File: config.mk
export PLATFORM = asap7
export DESIGN_NAME = regfile_write_demux
export DESIGN_NICKNAME = d
export VERILOG_FILES = /design/src/rtl/regfile_pkg.sv /design/src/rtl/regfile_write_demux_decoder_5x32.sv /design/src/rtl/regfile_write_demux.sv
export SDC_FILE = /design/constraint.sdc
export NUM_CORES = 2
export LEC_CHECK = 0
export BUFFER_PORTS_ARGS = -buffer_cell BUFx2_ASAP7_75t_R
export CORE_UTILIZATION = 40
export CORNER = BC
export CTS_BUF_LIST = BUFx8_ASAP7_75t_R BUFx16f_ASAP7_75t_R
export CTS_CLUSTER_SIZE = 40
export DETAILED_ROUTE_END_ITERATION = 6
export PLACE_DENSITY_LB_ADDON = 0.1
export RECOVER_POWER = 50
export SYNTH_ARGS = -nofsm -noshare
export SYNTH_HDL_FRONTEND = slang
export SYNTH_SLANG_ARGS = --single-unit
File: constraint.sdc
# times in ps, capacitances in fF
create_clock -name clk -period 3820 [get_ports clk]
set_input_delay 191 -clock clk [delete_from_list [all_inputs] [get_ports clk]]
set_output_delay 191 -clock clk [all_outputs]
set_load 10 [all_outputs]
File: src/rtl/regfile_pkg.sv
// regfile_pkg
//   Shared definitions for the register-file write side: widths, the
//   bulk-clear FSM state type and the one-entry write stage record.
//   Optional feature macro used by the top: REGFILE_BYPASS_EN.
package regfile_pkg;

  localparam int DATA_W = 32;
  localparam int ADDR_W = 5;
  localparam int NREGS  = 2 ** ADDR_W;
  localparam int CNT_W  = 16;

  localparam logic [CNT_W-1:0]  CNT_MAX  = '1;
  localparam logic [ADDR_W-1:0] LAST_IDX = ADDR_W'(NREGS - 1);

  typedef enum logic [1:0] {
    ST_IDLE  = 2'd0,
    ST_CLEAR = 2'd1,
    ST_DONE  = 2'd2
  } state_t;

  typedef struct packed {
    logic              valid;
    logic [ADDR_W-1:0] addr;
    logic [DATA_W-1:0] data;
  } stage_t;

endpackage

File: src/rtl/regfile_write_demux_decoder_5x32.sv
// decoder_5x32
//   Combinational ADDR_W-to-NREGS one-hot decoder; the inverse of the
//   32:1 read-select tree.
//   Ports:
//     idx    : register index to select
//     en     : when low, no output bit is set
//     onehot : one-hot write enables, bit k selects register k
module decoder_5x32
  import regfile_pkg::*;
(
  input  logic [ADDR_W-1:0] idx,
  input  logic              en,
  output logic [NREGS-1:0]  onehot
);

  always_comb begin
    onehot = '0;
    if (en) onehot[idx] = 1'b1;
  end

endmodule

File: src/rtl/regfile_write_demux.sv
// regfile_write_demux
//   Write side of the 32x32 register file. Writes arrive over a
//   valid/ready handshake, sit in a one-entry stage for one cycle and are
//   committed through a one-hot decoder. Register 0 is hardwired to zero.
//   A sequential bulk-clear FSM zeroes registers 1..NREGS-1, one per cycle.
//   Ports:
//     clk, reset          : clock, asynchronous active-high reset
//     wr_valid/wr_ready   : write handshake
//     wr_addr, wr_data    : write address / data
//     wr_ack              : pulse the cycle after a staged write commits
//     clr_req             : start a bulk clear (sampled in IDLE only)
//     clr_busy, clr_done  : clear in progress / clear finished pulse
//     wr_count            : saturating count of commits to nonzero registers
//     q_flat              : all registers, reg k at [k*DATA_W +: DATA_W]
//   Macro REGFILE_BYPASS_EN adds rd_addr/rd_data, a combinational read port
//   that forwards the staged write data.
module regfile_write_demux
  import regfile_pkg::*;
(
  input  logic                    clk,
  input  logic                    reset,
  input  logic                    wr_valid,
  output logic                    wr_ready,
  input  logic [ADDR_W-1:0]       wr_addr,
  input  logic [DATA_W-1:0]       wr_data,
  output logic                    wr_ack,
  input  logic                    clr_req,
  output logic                    clr_busy,
  output logic                    clr_done,
  output logic [CNT_W-1:0]        wr_count,
  output logic [NREGS*DATA_W-1:0] q_flat
`ifdef REGFILE_BYPASS_EN
  ,
  input  logic [ADDR_W-1:0]       rd_addr,
  output logic [DATA_W-1:0]       rd_data
`endif
);

  state_t            state_q, state_d;
  stage_t            stage_q, stage_d;
  logic [ADDR_W-1:0] clr_idx_q, clr_idx_d;
  logic [CNT_W-1:0]  cnt_q, cnt_d;
  logic              ack_q, ack_d;
  logic [DATA_W-1:0] regs_q [1:NREGS-1];
  logic [DATA_W-1:0] regs_d [1:NREGS-1];

  logic              sel_clear;
  logic [ADDR_W-1:0] dec_idx;
  logic              dec_en;
  logic [DATA_W-1:0] dec_data;
  logic [NREGS-1:0]  onehot;
  logic              accept;

  assign wr_ready = (state_q == ST_IDLE) && !clr_req;
  assign accept   = wr_valid && wr_ready;
  assign wr_ack   = ack_q;
  assign wr_count = cnt_q;
  assign clr_busy = (state_q == ST_CLEAR);
  assign clr_done = (state_q == ST_DONE);

  // One decoder serves both the commit path and the clear sweep. The stage
  // is always empty during CLEAR (wr_ready is low), so the two never collide.
  // Address 0 writes are simply not enabled, which keeps register 0 at zero.
  always_comb begin
    sel_clear = (state_q == ST_CLEAR);
    dec_idx   = sel_clear ? clr_idx_q : stage_q.addr;
    dec_en    = sel_clear || (stage_q.valid && (stage_q.addr != '0));
    dec_data  = sel_clear ? '0 : stage_q.data;
  end

  decoder_5x32 u_dec (
    .idx    (dec_idx),
    .en     (dec_en),
    .onehot (onehot)
  );

  always_comb begin
    for (int k = 1; k < NREGS; k++) begin
      regs_d[k] = onehot[k] ? dec_data : regs_q[k];
    end
  end

  // Stage, ack, counter and clear FSM. A staged write commits on the very
  // edge that enters CLEAR, but the counter reset takes priority there.
  always_comb begin
    state_d   = state_q;
    clr_idx_d = clr_idx_q;
    cnt_d     = cnt_q;
    ack_d     = stage_q.valid;
    stage_d   = '{valid: accept, addr: wr_addr, data: wr_data};

    if (stage_q.valid && (stage_q.addr != '0) && (cnt_q != CNT_MAX)) begin
      cnt_d = cnt_q + CNT_W'(1);
    end

    case (state_q)
      ST_IDLE: begin
        if (clr_req) begin
          state_d   = ST_CLEAR;
          clr_idx_d = ADDR_W'(1);
          cnt_d     = '0;
        end
      end
      ST_CLEAR: begin
        // Stop at the last register so the index never wraps back to 0.
        if (clr_idx_q == LAST_IDX) state_d = ST_DONE;
        else                       clr_idx_d = clr_idx_q + ADDR_W'(1);
      end
      ST_DONE:  state_d = ST_IDLE;
      default:  state_d = ST_IDLE;
    endcase
  end

  always_ff @(posedge clk or posedge reset) begin
    if (reset) begin
      state_q   <= ST_IDLE;
      stage_q   <= '0;
      clr_idx_q <= '0;
      cnt_q     <= '0;
      ack_q     <= 1'b0;
      for (int k = 1; k < NREGS; k++) regs_q[k] <= '0;
    end else begin
      state_q   <= state_d;
      stage_q   <= stage_d;
      clr_idx_q <= clr_idx_d;
      cnt_q     <= cnt_d;
      ack_q     <= ack_d;
      for (int k = 1; k < NREGS; k++) regs_q[k] <= regs_d[k];
    end
  end

  always_comb begin
    q_flat = '0;
    for (int k = 1; k < NREGS; k++) begin
      q_flat[k*DATA_W +: DATA_W] = regs_q[k];
    end
  end

`ifdef REGFILE_BYPASS_EN
  // Forward the staged write so a read right after accept sees the new data.
  always_comb begin
    if (stage_q.valid && (stage_q.addr == rd_addr) && (rd_addr != '0)) begin
      rd_data = stage_q.data;
    end else begin
      rd_data = q_flat[rd_addr*DATA_W +: DATA_W];
    end
  end
`endif

endmodule

; Word level (Yosys, flattened, before mapping)
; Index checks and enable logic that the tools add are counted.
[totals]
ff_bits = 1054
wordCells = 75
[classes]
addsub = 2
order_cmp = 2
n_eq_ne = 7
mux = 14
n_reduce_logical = 12
[ops]
columns = op, n
row1 = $mux W32, 2
row2 = $mux W16, 3
row3 = $add A16 B1 Y16 const B, 1
row4 = $ne A16 B16 Y1 const B, 1
row5 = $mux W5, 3
row6 = $pmux W5 S2, 1
row7 = $lt A5 B6 Y1 const B, 1
row8 = $add A5 B1 Y5 const B, 1
row9 = $demux W1 S5, 1
row10 = $eq A5 B5 Y1 const B, 1
row11 = $ge A5 B1 Y1 const B, 1
row12 = $logic_and A1 B1 Y1, 5
row13 = $reduce_bool A5 Y1, 1
row14 = $mux W2, 2
row15 = $ne A2 B2 Y1 const B, 2
row16 = $pmux W2 S2, 1
row17 = $reduce_and A3 Y1, 1
row18 = $eq A2 B1 Y1 const B, 1
row19 = $eq A2 B2 Y1 const B, 1
row20 = $logic_not A2 Y1, 1
row21 = $ne A2 B1 Y1 const B, 1
row22 = $reduce_and A2 Y1, 1
row23 = $reduce_bool A2 Y1, 1
row24 = $logic_not A1 Y1, 1
row25 = 2 further kinds, 2

; Depth between registers and ports, before layout
[logic_depth]
word_depth = 7
depth_mapped = 10
ltp_nobuf = 7

; Cells and area by module
; From an unflattened synthesis, not the netlist that was laid out.
[unflattened]
hier_cells = 4586
area_unflattened_um2 = 660.926
[modules_own_cells]
columns = module, instances, cells_per_inst, area_each_um2, seq_area_each_um2
row1 = regfile_write_demux, 1, 4533, 655.954, 399.550
row2 = decoder_5x32, 1, 53, 4.972, 0.000

; Worst setup path after synthesis
; No wires, ideal clock.
[synth_timing]
path_type = input port to output port
startpoint = in clr_req
endpoint = out wr_ready
arrival_ps = 241.4
setup_slack_ps = 3387.6
path_stages = 2
n_path_buf = 0
path_cell_list = INVx1 > AND3x1
[synth_between]
elab_chain_len = 2
[synth_lines]
columns = item, line
row1 = start: declaration, regfile_write_demux.sv:27  ; input logic clr_req,
row2 = $logic_not A1 Y1, regfile_write_demux.sv:54  ; assign wr_ready = (state_q == ST_IDLE) && !clr_req;
row3 = $logic_and A1 B1 Y1, regfile_write_demux.sv:54
row4 = end: declaration, regfile_write_demux.sv:23  ; output logic wr_ready,
; No other way between the ends.

==> flow_summary.ini <==
[run_status]
status = complete, but fails checks
violations = capacitance limit, slew limit

[route]
ant_nets = 0
vias = 55340
wl_m2_mm = 9.065
drtIter0Drc = 1428
drt_wl_total_mm = 25.05
vias_per_cell = 7.914
m3_wirelength_mm = 11.57
wl_m4_mm = 3.603
routedWlPerCell_um = 3.582
firstDrtPassIters = 4
drc = 0

[sta]
period_share_pct = 20.72
final_hold_viol_count = 0
rsz0062_at_grt = false
setup_tns_ps = 0
slew-limit-headroom_pct = -45.61
min_period_ps = 791.4
timing.hold.ws_ps = 37.84
max_freq_mhz = 1264
tightest_slew_ps = 465.9
maxSlewViolCount = 525
setup_viol = 0
skew_ps = 25.25

[clock_network]
clkSinkCount = 1054
cts_tree = built
h-tree-depth = 2
clkSlewWorstSetupHoldPaths_ps = 18
clock_path_buffers = 3
cts_setup_buffers = 0
cts_root_buf = BUFx8
insertion_delay_ps = 99
numCtsBuffers = 56
cts_hold_buf = 0
cts_resized = 0

[layout]
area_growth_pct = 18.18
diodes = 0
fin_area_um2 = 839.0
nNetsFinal = 6605
drive_above_1_share_pct = 19.65
post-route-util_pct = 47.66

[setup_path]
critPathMaxFanout = 132
arrival_ps = 902
max_stage_delay_ps = 159
r2r-end = q_flat[37]
r2r_setup_slack_ps = 3095
cp-end-kind = async pin
r2r_start = state_q[0]
critPathSlowestCell = INVx1
r2r_cells = 7
cp_data_required_time_ps = 3930
crit_chain = BUFx2 -> INVx1 -> BUFx2 -> BUFx2 -> BUFx6f
path_buf_inv = 5
path_delay_family = buffers and inverters
cp_common_cell = BUFx2
worst-setup-path-type = input port to async pin
start_kind = input port

[synth]
syn_area_um2 = 710.0
ys_ff_latch = 1054
syn_inst = 4755
yosysTopAreaCell = DFFASRHQNx1
synth_area_leaders = DFFASRHQNx1 (56%), OAI21x1 (15%), OR3x1 (9.2%)
yosysWarnings = 1
yosysTopAreaCellShare_pct = 56.28
synth_seq_area_share_pct = 56.28
synth.distinct_cells = 38
avgSynthCellArea_um2 = 0.1493

[worst_hold_path]
min-delay-start = q_flat[268]
min_path_type = flip-flop to flip-flop
holdPathEnd = q_flat[268]
hold_path_depth = 1

[die]
die_area_um2 = 1947
dieWidth_um = 44.13
start_util_pct = 40.33
rows = 155
core_um2 = 1760
die_h_um = 44.13
ioPinCount = 1085

[placement]
dp_hpwl_mm = 17.02
place_congestion = 0.5975
port_buffers = 1052
place_area_um2 = 816.9

[global_route]
grt_pass1_vias = 45510
grt_usage_pct = 14.76
grt_pass1_wl_mm = 34.10
grt_max_degree = 135
overflow = 0

[pwr]
ir_drop_v = 0.001066
power_uw = 2173
power_density_nw_per_um2 = 2590
p_leak_uw = 0.3608

[job]
cap_viol_max_count = 4
[power breakdown]
group | switching, uW | leakage (uW) | internal, uW
Combinational | 952 | 0.230 | 260
Clock | 152 | 0.0207 | 148
Sequential | 126 | 0.110 | 535
[kinds of logic after synthesis]
group                     synth area share (%)
AOI/OAI and AO/OA                        17.77
xor gates and xnor gates                0.2259
other                                  0.01232
DFF                                      56.28
and+or+nand+nor                          14.22
buffers and inverters                    11.50
[synthesized netlist by cell type (all sizes together)]
cell       instances
OA22               2
OA211              3
DFFASRHQN       1054
OR3              745
NOR2              28
OAI21            898
NAND2              9
NOR3               8
AND4               4
OR4              176
AO22              17
TIELO              1
AOI211             1
OA21               7
AOI221             3
INV             1028
XNOR2             10
AO211              6
BUF              473
OR5                1
TIEHI              1
AND5               3
AOI21            100
AO21              42
AO221              1
AND3             108
OR2                6
OAI22              1
AND2              19
[cell usage in the layout (no fill, tap or decap), types with 2 or more instances in the layout]
cell type	instances
AND2x2	18
AND3x1	108
AND4x1	4
AND5x1	2
AO211x2	6
AO21x1	41
AO22x1	15
AO22x2	2
AOI21x1	100
AOI221x1	3
BUFx16f	53
BUFx2	1062
BUFx3	69
BUFx6f	6
BUFx8	15
DFFASRHQNx1	1054
INVx1	1036
INVx2	7
INVx3	9
INVx4	3
INVx8	2
NAND2x1	8
NOR2x1	20
NOR2x2	8
NOR3x1	7
OA211x2	3
OA21x2	7
OA22x2	2
OAI21x1	898
OR2x2	6
OR3x1	745
OR4x1	176
TIEHIx1	1054
TIELOx1	32
XNOR2x2	10
[layout make-up]
cell class / count / area [um2]
tie cells: 1086 / 47.50
well taps: 388 / 11.31
clock inverters: 31 / 2.362
inverters: 1028 / 44.99
multi-input cells: 2198 / 228.9
repair buffers: 1140 / 85.15
fillers: 9565 / 921.4
clock buffers: 67 / 19.30
flip-flops and latches: 1054 / 399.6
[worst max-delay path by stage]
stage | from | end | cells after the start
after floorplan | reset | ack_d | 1
after global placement | state_q[0] | q_flat[43] | 7
after global routing | reset | q_flat[293] | 5
after CTS | state_q[0] | q_flat[43] | 7
after detailed placement | state_q[0] | q_flat[37] | 7
final | reset | q_flat[356] | 5
[worst reg2reg max path, stage by stage, from the launching register on]
cell         delay, ps
DFFASRHQNx1         85
INVx1              135
NAND2x1             82
INVx1               32
OAI22x1             76
BUFx3               76
NOR2x1             172
OAI21x1             46
[sequential cells by signal (all words and copies together) (netlist names)]
name       count
ack_d          1
wr_ack         1
q_flat       992
state_q        2
clr_idx_q      5
wr_count      16
stage_q       37
[routing by layer]
metal | track usage, % | part of all wire [%] | vias up
M2 | 36.27 | 36 | 32040
M5 | 2.663 | 3.2 | 4
M6 | 0 | 0.0040 | 0
M3 | 28.14 | 46 | 4887
M4 | 6.037 | 14 | 725
M7 | 0 | 0 | -
M1 | - | - | 17680
[through the flow]
step | setup WS (ps) | cells
2_1_floorplan | 1588 | 5839
3_3_place_gp | 3214 | 6890
3_5_place_dp | 3198 | 6890
4_1_cts | 3193 | 6988
5_1_grt | 3075 | 6992
6_report | 3029 | 6992
(Power assumes the default switching activity.)
